--- src/rtl/sample_router_pkg.sv ---
// sample_router_pkg -- shared definitions for the sample router slice.
//
// Contents:
//   DATA_W       sample width carried through the router (10 bits)
//   BURST_W      width of the burst counter (covers BURST_LEN up to 15)
//   ch_state_t   channel FSM encoding; the value doubles as the demux select
//   *_RST        reset values used by the FIFO and the channel FSM
//
// Optional build macro used by the top level: SAMPLE_ROUTER_ZERO_BLANK_EN.

package sample_router_pkg;

   localparam int DATA_W  = 10;
   localparam int BURST_W = 4;

   // Encoding is chosen so that the state bit is directly the demux select:
   // 0 = y path, 1 = x path.
   typedef enum logic {
      CH_Y = 1'b0,
      CH_X = 1'b1
   } ch_state_t;

   localparam ch_state_t           CH_RST    = CH_Y;
   localparam logic [BURST_W-1:0]  BURST_RST = '0;
   localparam logic [DATA_W-1:0]   DATA_RST  = '0;

endpackage

--- src/rtl/sample_fifo.sv ---
// sample_fifo -- first-word fall-through FIFO used by sample_router.
//
// Ports:
//   clk      sole clock, rising edge
//   rst_n    synchronous active-low reset; clears pointers, occupancy and storage
//   push     write wr_data this cycle (ignored while full, even if popping)
//   pop      drop the head this cycle (ignored while empty)
//   wr_data  word to write
//   head     word at the read pointer (valid when !empty)
//   full     occupancy == DEPTH
//   empty    occupancy == 0
//
// DEPTH must be a power of two so the pointers wrap by plain overflow.

module sample_fifo
   import sample_router_pkg::*;
#(
   parameter int DEPTH = 4
) (
   input  logic              clk,
   input  logic              rst_n,
   input  logic              push,
   input  logic              pop,
   input  logic [DATA_W-1:0] wr_data,
   output logic [DATA_W-1:0] head,
   output logic              full,
   output logic              empty
);

   localparam int            AW       = $clog2(DEPTH);
   localparam logic [AW:0]   FULL_CNT = (AW+1)'(DEPTH);

   logic [DATA_W-1:0] mem [DEPTH];
   logic [AW-1:0]     wr_ptr;
   logic [AW-1:0]     rd_ptr;
   logic [AW:0]       count;
   logic              push_en;
   logic              pop_en;

   assign full    = (count == FULL_CNT);
   assign empty   = (count == '0);
   // A full FIFO never takes a word, even when a pop frees a slot on the
   // same edge; the upstream sees data_ready low and retries next cycle.
   assign push_en = push && !full;
   assign pop_en  = pop && !empty;
   assign head    = mem[rd_ptr];

   always_ff @(posedge clk) begin
      if (!rst_n) begin
         wr_ptr <= '0;
         rd_ptr <= '0;
         count  <= '0;
         // Storage is cleared too so the head reads as zero out of reset.
         for (int i = 0; i < DEPTH; i++) begin
            mem[i] <= DATA_RST;
         end
      end else begin
         if (push_en) begin
            mem[wr_ptr] <= wr_data;
            wr_ptr      <= wr_ptr + 1'b1;
         end
         if (pop_en) begin
            rd_ptr <= rd_ptr + 1'b1;
         end
         case ({push_en, pop_en})
            2'b10:   count <= count + 1'b1;
            2'b01:   count <= count - 1'b1;
            default: count <= count;
         endcase
      end
   end

endmodule

--- src/rtl/sample_router.sv ---
// sample_router -- buffers upstream samples and steers them to a 1-to-2
// demux, alternating between the y and x paths every BURST_LEN words.
//
// Ports:
//   clk          sole clock, rising edge
//   rst_n        synchronous active-low reset
//   data_in      upstream sample
//   data_valid   data_in valid this cycle
//   data_ready   router accepts data_in this cycle (FIFO not full)
//   route_data   FIFO head presented to the demux
//   route_sel    demux select: 0 = y path, 1 = x path
//   route_valid  route_data / route_sel are valid (FIFO not empty)
//   out_ready    downstream consumes the head this cycle
//
// Handshake: a word moves on an edge where valid && ready are both high on
// that side; valid-side data is held stable until the transfer completes.
//
// Build option: SAMPLE_ROUTER_ZERO_BLANK_EN forces route_data to zero while
// route_valid is low; otherwise route_data shows raw FIFO storage then.
//
// The channel FSM state is observable directly on route_sel.

module sample_router
   import sample_router_pkg::*;
#(
   parameter int DEPTH     = 4,
   parameter int BURST_LEN = 1
) (
   input  logic              clk,
   input  logic              rst_n,
   input  logic [DATA_W-1:0] data_in,
   input  logic              data_valid,
   output logic              data_ready,
   output logic [DATA_W-1:0] route_data,
   output logic              route_sel,
   output logic              route_valid,
   input  logic              out_ready
);

   localparam logic [BURST_W-1:0] BURST_LAST = BURST_W'(BURST_LEN - 1);

   logic              fifo_full;
   logic              fifo_empty;
   logic [DATA_W-1:0] fifo_head;
   logic              pop;

   ch_state_t          state_q;
   ch_state_t          state_d;
   logic [BURST_W-1:0] burst_q;
   logic [BURST_W-1:0] burst_d;

   sample_fifo #(
      .DEPTH (DEPTH)
   ) u_fifo (
      .clk     (clk),
      .rst_n   (rst_n),
      .push    (data_valid),
      .pop     (out_ready),
      .wr_data (data_in),
      .head    (fifo_head),
      .full    (fifo_full),
      .empty   (fifo_empty)
   );

   assign data_ready  = !fifo_full;
   assign route_valid = !fifo_empty;
   assign pop         = route_valid && out_ready;
   assign route_sel   = state_q;

`ifdef SAMPLE_ROUTER_ZERO_BLANK_EN
   assign route_data = route_valid ? fifo_head : DATA_RST;
`else
   assign route_data = fifo_head;
`endif

   always_ff @(posedge clk) begin
      if (!rst_n) begin
         state_q <= CH_RST;
         burst_q <= BURST_RST;
      end else begin
         state_q <= state_d;
         burst_q <= burst_d;
      end
   end

   // Channel and burst position only advance on a pop; the last word of a
   // burst switches the channel on the same edge that consumes it.
   always_comb begin
      state_d = state_q;
      burst_d = burst_q;
      if (pop) begin
         if (burst_q == BURST_LAST) begin
            burst_d = BURST_RST;
            state_d = (state_q == CH_Y) ? CH_X : CH_Y;
         end else begin
            burst_d = burst_q + 1'b1;
         end
      end
   end

endmodule

--- config.mk ---
export PLATFORM = ihp-sg13g2
export DESIGN_NAME = sample_router
export DESIGN_NICKNAME = d
export VERILOG_FILES = /design/src/rtl/sample_router_pkg.sv /design/src/rtl/sample_fifo.sv /design/src/rtl/sample_router.sv
export SDC_FILE = /design/constraint.sdc
export NUM_CORES = 1
export LEC_CHECK = 0
export BUFFER_PORTS_ARGS = -buffer_cell sg13g2_buf_2
export CAP_MARGIN = 5
export CORE_MARGIN = 30
export CORE_UTILIZATION = 59
export DETAILED_ROUTE_END_ITERATION = 16
export HOLD_SLACK_MARGIN = 0.02
export PLACE_DENSITY = 0.82
export SKIP_LAST_GASP = 1
export SLEW_MARGIN = 30
export SYNTH_ARGS = -nofsm -noshare
export SYNTH_HDL_FRONTEND = slang
export SYNTH_SLANG_ARGS = --single-unit
--- constraint.sdc ---
create_clock -name clk -period 2.6 [get_ports clk]
set_input_delay 0.39 -clock clk [delete_from_list [all_inputs] [get_ports clk]]
set_output_delay 0.39 -clock clk [all_outputs]
set_load 0.02 [all_outputs]
After elaboration in Yosys (flattened, before gate mapping). Memory sizes are Yosys's and may differ from the RTL's. A register that Yosys moved wholly into a read port is not among the register bits. Index checks and enable logic that the tools add are counted.

Add/subtract/negate cells: 5. Muxes and demuxes: 12. Equal/unequal tests: 3. Reductions and logical operators: 9.

Operators with widths (count): $mux 10 (1); $reduce_or 10->1 (1); $mux 1 (6); $mux 2 (3); $pmux 3 s2 (1); $add 2x1->2 const B (2); $add 4x1->4 const B (1); $logic_not 4->1 (1); $mux 4 (1); $add 3x1->3 const B (1); $eq 3x3->1 const B (1); $logic_not 3->1 (1); $sub 3x1->3 const B (1); $eq 2x1->1 const B (1); $eq 2x2->1 const B (1); $logic_and 1x1->1 (2); $logic_not 1->1 (2); $reduce_and 2->1 (1); $reduce_bool 2->1 (1).

Memories kept: 1. Register bits: 12. Bits of input ports: 14. RAM bits: 40.

Memories: u_fifo.mem (depth 4, bits a word 10, rd ports 1, clocked after Yosys merged registers in 1, wr ports 4, RTL line sample_fifo.sv:33) `logic [DATA_W-1:0] mem [DEPTH];`.

Depth between registers and ports, before layout. Gate-level depths: netlist (run 1).

Depth in word-level cells: 8. Gate-level depth with buffers: 6.

By module. A second synthesis (run 1) with hierarchy kept.

Cell total of the unflattened synthesis: 268. Area, all modules: 5025.9 um2.

Modules (own cells, without submodules): sample_fifo (area an instance 4526.9 um2, cells each 239, times used 1); sample_router (area an instance 499.0 um2, cells each 29, times used 1).

Worst setup path before layout (run 1). Ideal clock, no wire load.

Kind: input port to flip-flop. Start: input port data_valid. End: memory u_fifo.mem[2][3]. Path slack: 1.484 ns. Required time: 2.478 ns. Arrival time: 0.995 ns. Cell stages on the path: 5. Cells stage by stage: buf_2 o21ai_1 nor3_1 buf_4 mux2_1.

RTL lines: from (decl) (RTL line sample_router.sv:32) `input logic data_valid,`; to (decl) (RTL line sample_fifo.sv:33).

==> flow_metrics.env, run 1 <==
export IMPL_wl_per_cell_microns=23.2
export IMPL_coreArea_sq_um=8270
export IMPL_fin_tns_setup_ns=0
export IMPL_ant_nets=0
export IMPL_num_fill_cells=404
export IMPL_htree_levels=3
export IMPL_antenna_found_initial=0
export IMPL_synth_common_cells="dfrbpq_1, nand2_1, and2_1"
export IMPL_slew_headroom=0.827
export IMPL_die_w_microns=152
export IMPL_crit_arrival_ns=1.28
export IMPL_grt_pass1_vias=1978
export IMPL_tap_cells=0
export IMPL_die_height_microns=152
export IMPL_drc=0
export IMPL_powerDensity_nw_per_um2=289
export IMPL_hpwl_mm=6.17
export IMPL_synth_top_area_cell="dfrbpq_1"
export IMPL_firstDrtPassIters=4
export IMPL_wl_metal3_mm=3.28
export IMPL_whs_ns=0.300
export IMPL_nets=355
export IMPL_maxCapViolCount=0
export IMPL_clock_latency_ns=0.23
export IMPL_grtUsageTotal=0.0473
export IMPL_hold_class="reg2reg"
export IMPL_r2r_slack_ns=1.13
export IMPL_wl_metal2_mm=4.49
export IMPL_drive_gt1_frac=0.141
export IMPL_r2r_end="u_fifo.mem[2][6]$_SDFFCE_PN0P_"
export IMPL_start_kind="flop"
export IMPL_wl_metal4_microns=132
export IMPL_cts_buffers=9
export IMPL_fin_crit_ns=1.67
export IMPL_viasPerCell=5.64
export IMPL_num_rows=24
export IMPL_hold_viol=0
export IMPL_cts_tree="done"
export IMPL_synth_cells=250
export IMPL_grt_start_max_net_pins=9
export IMPL_rr_worst_depth=5
export IMPL_yosys_warnings=1
export IMPL_ys_ff_latch=54
export IMPL_clock_fmax_mhz=600
export IMPL_io_pins=27
export IMPL_hold_buffers=0
export IMPL_critPathMaxFanout=8
export IMPL_p_leak_nw=186
export IMPL_syn_area_sq_um=4950
export IMPL_slew_viol_final=0
export IMPL_ys_dominant_reg_cell="dfrbpq_1"
export IMPL_portBuffers=26
export IMPL_place_ws_ns=1.04
export IMPL_synth_avg_cell_area_sq_um=19.8
export IMPL_place_congestion=0.490
export IMPL_cts_resized_gates=0
export IMPL_post_cts_repair_setup_buffers=0
export IMPL_seq_area_frac_synth=0.535
export IMPL_netlist_top_cells_area="dfrbpq_1, mux4_1, mux2_2"
export IMPL_path_class="reg2out"
export IMPL_endpoint="route_data[7]"
export IMPL_clock_skew_ns=0.00547
export IMPL_cp_required_ns=2.21
export IMPL_clock_sinks=54
export IMPL_grt_pass1_wl_mm=12.6
export IMPL_initial_utilization=0.598
export IMPL_fin_crit_sh=0.641
export IMPL_yosysTopAreaCellShare=0.535
export IMPL_design_die_area_sq_um=23000
export IMPL_clk_path_buf_depth=2
export IMPL_r2r_start="u_fifo.count[1]$_SDFFE_PN0P_"
export IMPL_tightestPinTransition_ns=0.434
export IMPL_clkTransAtPathRegs_ns=0.05
export IMPL_grt_setup_unrepaired="false"
export IMPL_cp_end_kind="output port"
export IMPL_drv_fanout=0
export IMPL_area_growth_pct=14.6
export IMPL_diodes=0
export IMPL_routed_wirelength_mm=7.92
export IMPL_synth_cell_types=30
export IMPL_peakVddDrop_uv=1900
export IMPL_grt_ovfl_total=0
export IMPL_vias=1924
export IMPL_root_buffer="buf_4"
export IMPL_status="finished clean"
export IMPL_initialDrtViolationCount=117
export IMPL_finalSetupViolCount=0
export IMPL_setup_ws_ns=0.933
export IMPL_yosysMostFrequentCell="dfrbpq_1"
## report_power, final
group | switching, W | internal [W] | total, W
clock | 0.000170 | 0.000130 | 0.000300
sequential | 0.0000137 | 0.00116 | 0.00118
combinational | 0.0000784 | 0.0000840 | 0.000162
## worst max-delay path: stages, from the launching register on
cell      delay [ns]
dfrbpq_1        0.24
buf_1           0.37
mux4_1          0.33
buf_2           0.11
## logic make-up (layout without fill, tap and decap cells)
group | after synthesis | in the layout | synth area share
and+or+nand+nor | 103 | 103 | 0.182
DFF | 54 | 54 | 0.535
muxes | 32 | 32 | 0.162
AOI/OAI and AO/OA | 29 | 29 | 0.0547
buffers and inverters | 23 | 61 | 0.0422
xor gates and xnor gates | 8 | 8 | 0.0235
other | 1 | 54 | 0.00147
## final cells by class
class | instances | area [sq um] | share of cell area
flip-flops and latches | 54 | 2650 | 0.467
clock inverters | 2 | 10.9 | 0.00192
clock buffers | 9 | 131 | 0.0230
tie cells | 54 | 392 | 0.0691
repair buffers | 47 | 388 | 0.0685
multi-input cells | 172 | 2080 | 0.368
inverters | 3 | 16.3 | 0.00288
## how the worst min path moves through the flow
stage                                     from                          to  slack, ns  depth (start not counted)
floorplan           u_fifo.mem[3][2]$_DFFE_PP_  u_fifo.mem[3][2]$_DFFE_PP_       0.27                          2
global placement    u_fifo.mem[3][2]$_DFFE_PP_  u_fifo.mem[3][2]$_DFFE_PP_       0.28                          2
detailed placement  u_fifo.mem[3][7]$_DFFE_PP_  u_fifo.mem[3][7]$_DFFE_PP_       0.29                          2
CTS                 u_fifo.mem[3][8]$_DFFE_PP_  u_fifo.mem[3][8]$_DFFE_PP_       0.31                          2
global route        u_fifo.mem[3][2]$_DFFE_PP_  u_fifo.mem[3][2]$_DFFE_PP_       0.31                          2
finish              u_fifo.mem[3][8]$_DFFE_PP_  u_fifo.mem[3][8]$_DFFE_PP_       0.30                          2
## cells in the final DEF, fill, tap and decap left out, types with 12 or more instances in the layout
master    instances
a21oi_1          15
and2_1           23
buf_1            21
buf_2            26
dfrbpq_1         54
nand2_1          25
nand2b_1         13
nand3_1          15
nor2_1           13
o21ai_1          12
tiehi            54
## metal layers
| metal | GRT usage | vias up | share of wire |
|---|---|---|---|
| Metal1 | - | 1035 | - |
| Metal2 | 0.124 | 846 | 0.57 |
| Metal3 | 0.0711 | 39 | 0.41 |
| Metal4 | 0 | 4 | 0.017 |
| Metal5 | 0 | - | 0.0018 |
## sequential cells by signal, indices dropped and copies added (netlist names), named ones only
signal / flops
u_fifo.mem: 40
burst_q: 4
u_fifo.count: 3
u_fifo.rd_ptr: 2
u_fifo.wr_ptr: 2
route_sel: 1
## through the flow
stage	util	instances	area, sq um	power, W
global route	0.685	341	5670	0.00169
finish	0.685	341	5670	0.00164
detailed placement	0.668	330	5530	0.00136
CTS	0.685	341	5670	0.00165
floorplan	-	303	5330	0.00131
global placement	0.668	330	5530	0.00135
Power figures use the tool's default switching activity.
==> run 2, diff against run 1 <==
--- a/config.mk
+++ b/config.mk
@@ -8,10 +8,10 @@
 export BUFFER_PORTS_ARGS = -buffer_cell sg13g2_buf_2
 export CAP_MARGIN = 5
 export CORE_MARGIN = 30
-export CORE_UTILIZATION = 59
+export CORE_UTILIZATION = 58
 export DETAILED_ROUTE_END_ITERATION = 16
 export HOLD_SLACK_MARGIN = 0.02
-export PLACE_DENSITY = 0.82
+export PLACE_DENSITY = 0.81
 export SKIP_LAST_GASP = 1
 export SLEW_MARGIN = 30
 export SYNTH_ARGS = -nofsm -noshare
==> constraint.sdc (replaced) <==
create_clock -name clk -period 1.75 [get_ports clk]
set_input_delay 0.2625 -clock clk [delete_from_list [all_inputs] [get_ports clk]]
set_output_delay 0.2625 -clock clk [all_outputs]
set_load 0.02 [all_outputs]
==> run 2 against run 1 <==
Effect of this change: final cell count is 0.88% higher; clock power grew 50%; die area up 1.0%; flip-flop and latch count did not move; largest power group unchanged; wire length is 1.2% higher; setup slack got worse by 0.65 ns; power increased by 49%; sequential power rose by 48%; register-to-register slack worse by 0.69 ns; clock skew down 0.0016 ns; utilization is essentially flat; largest cell class unchanged; cell area up 0.51%.
==> flow_metrics.env, run 2 (same netlist as run 1, synthesis figures left out) <==
export IMPL_cpPeakStageDelay_ns=0.38
export IMPL_status="finished clean"
export IMPL_grt_pass1_vias=1999
export IMPL_clock_fmax_mhz=682
export IMPL_tightestPinTransition_ns=0.414
export IMPL_hold_class="in2reg"
export IMPL_grt_pass1_wl_mm=12.7
export IMPL_clk_path_buf_depth=2
export IMPL_hold_depth=3
export IMPL_initialDrtViolationCount=116
export IMPL_initial_utilization=0.595
export IMPL_slew_headroom=0.835
export IMPL_path_class="reg2out"
export IMPL_largestRegisters="u_fifo.mem: 40 flops, burst_q: 4 flops, u_fifo.count: 3 flops"
export IMPL_powerDensity_nw_per_um2=429
export IMPL_die_height_microns=152
export IMPL_io_pins=27
export IMPL_grtUsageTotal=0.0478
export IMPL_holdPathEnd="u_fifo.mem[1][2]$_SDFFCE_PN0P_"
export IMPL_fin_crit_sh=0.837
export IMPL_num_fill_cells=406
export IMPL_cts_buffers=9
export IMPL_grt_ovfl_total=0
export IMPL_clkTransAtPathRegs_ns=0.05
export IMPL_portBuffers=26
export IMPL_area_growth_pct=15.2
export IMPL_viasPerCell=5.51
export IMPL_total_power_w=0.00244
export IMPL_root_buffer="buf_4"
export IMPL_whs_ns=0.222
export IMPL_clock_skew_ns=0.00389
export IMPL_grt_setup_unrepaired="false"
export IMPL_r2r_start="u_fifo.count[0]$_SDFFE_PN0P_"
export IMPL_hpwl_mm=6.26
export IMPL_peakVddDrop_uv=5000
export IMPL_path_cells="buf_4 > mux4_1 > buf_2"
export IMPL_hold_viol=0
export IMPL_seq_power_share=0.717
export IMPL_cpMaxStageDelayCell="dfrbpq_1"
export IMPL_crit_arrival_ns=1.20
export IMPL_final_cell_mix="dfrbpq_1, tiehi, buf_2"
export IMPL_cp_end_kind="output port"
export IMPL_metal2_usage=0.127
export IMPL_firstDrtPassIters=4
export IMPL_drc=0
export IMPL_rr_worst_depth=7
export IMPL_p_clk_frac=0.185
export IMPL_seqCellArea_sq_um=2650
export IMPL_coreArea_sq_um=8320
export IMPL_clock_sinks=54
export IMPL_multi_input_area_sq_um=2080
export IMPL_maxCapViolCount=0
export IMPL_num_rows=24
export IMPL_routed_wirelength_mm=8.02
export IMPL_cts_tree="done"
export IMPL_post_cts_repair_setup_buffers=0
export IMPL_use_metal4=0
export IMPL_grt_start_max_net_pins=9
export IMPL_antenna_found_initial=0
export IMPL_design_die_area_sq_um=23200
export IMPL_tap_cells=0
export IMPL_critical_path_top_delay_family="flip-flops"
export IMPL_cts_resized_gates=0
export IMPL_vias=1894
export IMPL_r2r_slack_ns=0.44
export IMPL_largest_register="u_fifo.mem"
export IMPL_ant_nets=0
export IMPL_fin_crit_ns=1.47
export IMPL_die_w_microns=152
export IMPL_busiest_layer="Metal2"
export IMPL_power_internal_w=0.00205
export IMPL_worstHoldStart="data_in[2]"
export IMPL_nets=358
export IMPL_grt_use_metal3=0.0704
export IMPL_place_congestion=0.489
export IMPL_diodes=0
export IMPL_r2r_end="u_fifo.mem[1][5]$_SDFFCE_PN0P_"
export IMPL_cp_required_ns=1.49
export IMPL_slew_viol_final=0
export IMPL_finalSetupViolCount=0
export IMPL_clock_latency_ns=0.23
export IMPL_start_kind="flop"
export IMPL_hold_buffers=0
export IMPL_wl_per_cell_microns=23.3
export IMPL_drv_fanout=0
export IMPL_switching_share=0.161
export IMPL_p_leak_nw=188
export IMPL_largest_reg_flops=40
export IMPL_critPathMaxFanout=6
export IMPL_switching_power_w=0.000394
export IMPL_fin_tns_setup_ns=0
export IMPL_drive_gt1_frac=0.142
export IMPL_combPwrFrac=0.098
export IMPL_htree_levels=3
export IMPL_crit_buf_inv=2
-- run 2: worst max-delay path by stage --
stage	to	cells past startpoint
2_1_floorplan	u_fifo.mem[0][0]$_SDFFCE_PN0P_	6
3_3_place_gp	u_fifo.mem[0][7]$_SDFFCE_PN0P_	5
3_5_place_dp	u_fifo.mem[3][6]$_DFFE_PP_	5
4_1_cts	route_data[5]	3
5_1_grt	route_data[2]	3
6_report	route_data[2]	3
-- run 2: layout make-up --
type	instances	area share
multi-input combinational	172	0.366
tie	54	0.0688
sequential	54	0.464
clock buffer	9	0.0229
inverter	3	0.00287
timing repair buffer	50	0.0732
clock inverter	2	0.00191
-- run 2: power groups by stage --
stage	clock network, W	registers [W]	logic [W]
4_1_cts	0.000468	0.00175	0.000240
3_5_place_dp	0	0.00178	0.000239
6_report	0.000451	0.00175	0.000239
3_3_place_gp	0	0.00177	0.000234
5_1_grt	0.000503	0.00175	0.000262
2_1_floorplan	0	0.00177	0.000187
-- run 2: worst reg2reg max path, stage delays in order (launching register included) --
cell and delay [ns]:
dfrbpq_1 0.18, buf_1 0.13, nor2b_1 0.18, a21oi_1 0.21
buf_1 0.15, buf_1 0.14, nand2b_1 0.12, a21oi_1 0.07
-- run 2: metrics by stage --
| stage | util | cell area, sq um | setup slack, ns | instances |
|---|---|---|---|---|
| 4_1_cts | 0.685 | 5700 | 0.259 | 344 |
| 2_1_floorplan | - | 5330 | 0.751 | 303 |
| 3_5_place_dp | 0.668 | 5560 | 0.445 | 333 |
| 5_1_grt | 0.685 | 5700 | 0.211 | 344 |
| 3_3_place_gp | 0.668 | 5560 | 0.515 | 333 |
| 6_report | 0.685 | 5700 | 0.284 | 344 |
-- run 2: layer usage --
layer / wire length [microns] / part of all wire / up-vias
Metal1: - / - / 1044
Metal2: 4680 / 0.58 / 832
Metal3: 3280 / 0.41 / 18
Metal4: 57 / 0.0071 / 0
Metal5: 0 / 0 / -
==> run 3, diff against run 2 <==
--- a/config.mk
+++ b/config.mk
@@ -8,10 +8,10 @@
 export BUFFER_PORTS_ARGS = -buffer_cell sg13g2_buf_2
 export CAP_MARGIN = 5
 export CORE_MARGIN = 30
-export CORE_UTILIZATION = 58
+export CORE_UTILIZATION = 53
 export DETAILED_ROUTE_END_ITERATION = 16
 export HOLD_SLACK_MARGIN = 0.02
-export PLACE_DENSITY = 0.81
+export PLACE_DENSITY = 0.78
 export SKIP_LAST_GASP = 1
 export SLEW_MARGIN = 30
 export SYNTH_ARGS = -nofsm -noshare
==> constraint.sdc (replaced) <==
create_clock -name clk -period 1.2 [get_ports clk]
set_input_delay 0.18 -clock clk [delete_from_list [all_inputs] [get_ports clk]]
set_output_delay 0.18 -clock clk [all_outputs]
set_load 0.02 [all_outputs]
==> run 3 against run 2 <==
Effect of this change: wire length is 0.24% lower; power is 46% higher; combinational power is 52% higher; count of clock-buffer cells in the layout stayed put; flip-flop and latch count stayed put; first-iteration DRC count is 15% lower; critical path type is now reg2reg; highest routed layer unchanged.
==> flow_metrics.env, run 3 (same netlist as run 1, synthesis figures left out) <==
export IMPL_clock_skew_ns=0.00397
export IMPL_num_rows=25
export IMPL_tightestPinTransition_ns=0.197
export IMPL_cts_buffers=9
export IMPL_seqCellArea_sq_um=2650
export IMPL_total_power_w=0.00357
export IMPL_design_die_area_sq_um=24500
export IMPL_vias=1958
export IMPL_power_internal_w=0.00299
export IMPL_cp_end_kind="flop"
export IMPL_hold_viol=0
export IMPL_cp_required_ns=1.32
export IMPL_ant_nets=0
export IMPL_die_w_microns=157
export IMPL_r2r_end="u_fifo.mem[0][2]$_SDFFCE_PN0P_"
export IMPL_grt_pass1_vias=1973
export IMPL_fin_crit_sh=0.951
export IMPL_grt_start_max_net_pins=9
export IMPL_diodes=0
export IMPL_largest_register="u_fifo.mem"
export IMPL_portBuffers=26
export IMPL_wl_per_cell_microns=22.9
export IMPL_whs_ns=0.137
export IMPL_clk_path_buf_depth=2
export IMPL_drc=0
export IMPL_initialDrtViolationCount=99
export IMPL_firstDrtPassIters=4
export IMPL_grt_pass1_wl_mm=12.3
export IMPL_grt_ovfl_total=0
export IMPL_cts_tree="done"
export IMPL_combPwrFrac=0.102
export IMPL_htree_levels=3
export IMPL_drive_gt1_frac=0.166
export IMPL_r2r_slack_ns=0.06
export IMPL_switching_share=0.162
export IMPL_num_fill_cells=456
export IMPL_maxCapViolCount=0
export IMPL_clock_latency_ns=0.23
export IMPL_io_pins=27
export IMPL_finalSetupViolCount=0
export IMPL_rr_worst_depth=5
export IMPL_path_class="reg2reg"
export IMPL_multi_input_area_sq_um=2090
export IMPL_routed_wirelength_mm=8.00
export IMPL_largest_reg_flops=40
export IMPL_slew_headroom=0.922
export IMPL_nets=363
export IMPL_tap_cells=0
export IMPL_slew_viol_final=0
export IMPL_initial_utilization=0.545
export IMPL_crit_arrival_ns=1.26
export IMPL_start_kind="flop"
export IMPL_status="finished clean"
export IMPL_p_leak_nw=235
export IMPL_peakVddDrop_uv=5450
export IMPL_hold_depth=3
export IMPL_powerDensity_nw_per_um2=619
export IMPL_finish_utilization=0.635
export IMPL_cp_startpoint="u_fifo.count[2]$_SDFFE_PN0P_"
export IMPL_clock_fmax_mhz=877
export IMPL_place_congestion=0.468
export IMPL_critPathMaxFanout=8
export IMPL_holdPathEnd="u_fifo.mem[1][5]$_SDFFCE_PN0P_"
export IMPL_r2r_start="u_fifo.count[2]$_SDFFE_PN0P_"
export IMPL_area_growth_pct=16.4
export IMPL_fin_crit_ns=1.14
export IMPL_hpwl_mm=6.06
export IMPL_largestRegisters="u_fifo.mem: 40 flops, burst_q: 4 flops, u_fifo.count: 3 flops"
export IMPL_antenna_found_initial=0
export IMPL_worstHoldStart="data_in[5]"
export IMPL_grtUsageTotal=0.0453
export IMPL_seq_power_share=0.715
export IMPL_root_buffer="buf_4"
export IMPL_coreArea_sq_um=9070
export IMPL_final_cell_mix="dfrbpq_1, tiehi, buf_2"
export IMPL_viasPerCell=5.61
export IMPL_clkTransAtPathRegs_ns=0.05
export IMPL_clock_sinks=54
export IMPL_die_height_microns=157
export IMPL_p_clk_frac=0.184
export IMPL_drv_fanout=0
export IMPL_switching_power_w=0.000577
export IMPL_hold_class="in2reg"
==> run 3: cell count changes in the layout (fill, tap and decap cells not counted), sizes merged <==
cell / before / now
buf: 59 / 64
==> run 3: layer usage <==
layer   up-vias  global-route usage  wire length, microns
Metal2      874               0.120                  4490
Metal1     1050                   -                     -
Metal4        0                   0                   138
Metal5        -                   0                     0
Metal3       34              0.0672                  3370
==> run 3: worst max path at each step <==
stage | to | slack [ns] | cells past startpoint
after floorplan | u_fifo.mem[0][2]$_SDFFCE_PN0P_ | 0.20 | 6
after global placement | u_fifo.mem[0][7]$_SDFFCE_PN0P_ | 0.11 | 5
after detailed placement | u_fifo.mem[0][0]$_SDFFCE_PN0P_ | 0.08 | 5
after CTS | route_data[9] | 0.02 | 3
after global routing | data_ready | -0.005 | 4
final | u_fifo.mem[0][2]$_SDFFCE_PN0P_ | 0.06 | 5
==> run 3: final cells by class <==
| type | instances | area share |
|---|---|---|
| clock buffer | 9 | 0.0227 |
| clock inverter | 2 | 0.00189 |
| inverter | 3 | 0.00284 |
| multi-input combinational | 172 | 0.363 |
| sequential | 54 | 0.459 |
| tie | 54 | 0.0681 |
| timing repair buffer | 55 | 0.0822 |
==> run 3: metrics by stage <==
stage	TNS, ns	cells	area [sq um]	worst slack [ns]
detailed placement	0	337	5590	0.0801
CTS	0	348	5740	0.0174
floorplan	0	303	5330	0.201
finish	0	349	5760	0.0592
global route	-0.00496	349	5760	-0.00496
global placement	0	337	5590	0.107
==> run 3: what timing repair did <==
item | 4_1_cts | 5_1_grt
setup endpoints to repair | 0 | 13
resized for setup | 0 | 3
setup buffers | 0 | 1
hold buffers | 0 | 0
==> run 3: critical path, stage by stage, from the launching register on <==
cell,delay (ns)
dfrbpq_1,0.25
nand2b_1,0.10
o21ai_1,0.17
or3_1,0.14
buf_1,0.15
mux2_2,0.21
==> run 3: power groups by stage <==
stage | Combinational (W) | Clock, W | Sequential, W
after CTS | 0.000360 | 0.000680 | 0.00255
after detailed placement | 0.000358 | 0 | 0.00258
after global routing | 0.000393 | 0.000732 | 0.00255
after global placement | 0.000354 | 0 | 0.00258
after floorplan | 0.000272 | 0 | 0.00257
final | 0.000363 | 0.000655 | 0.00255
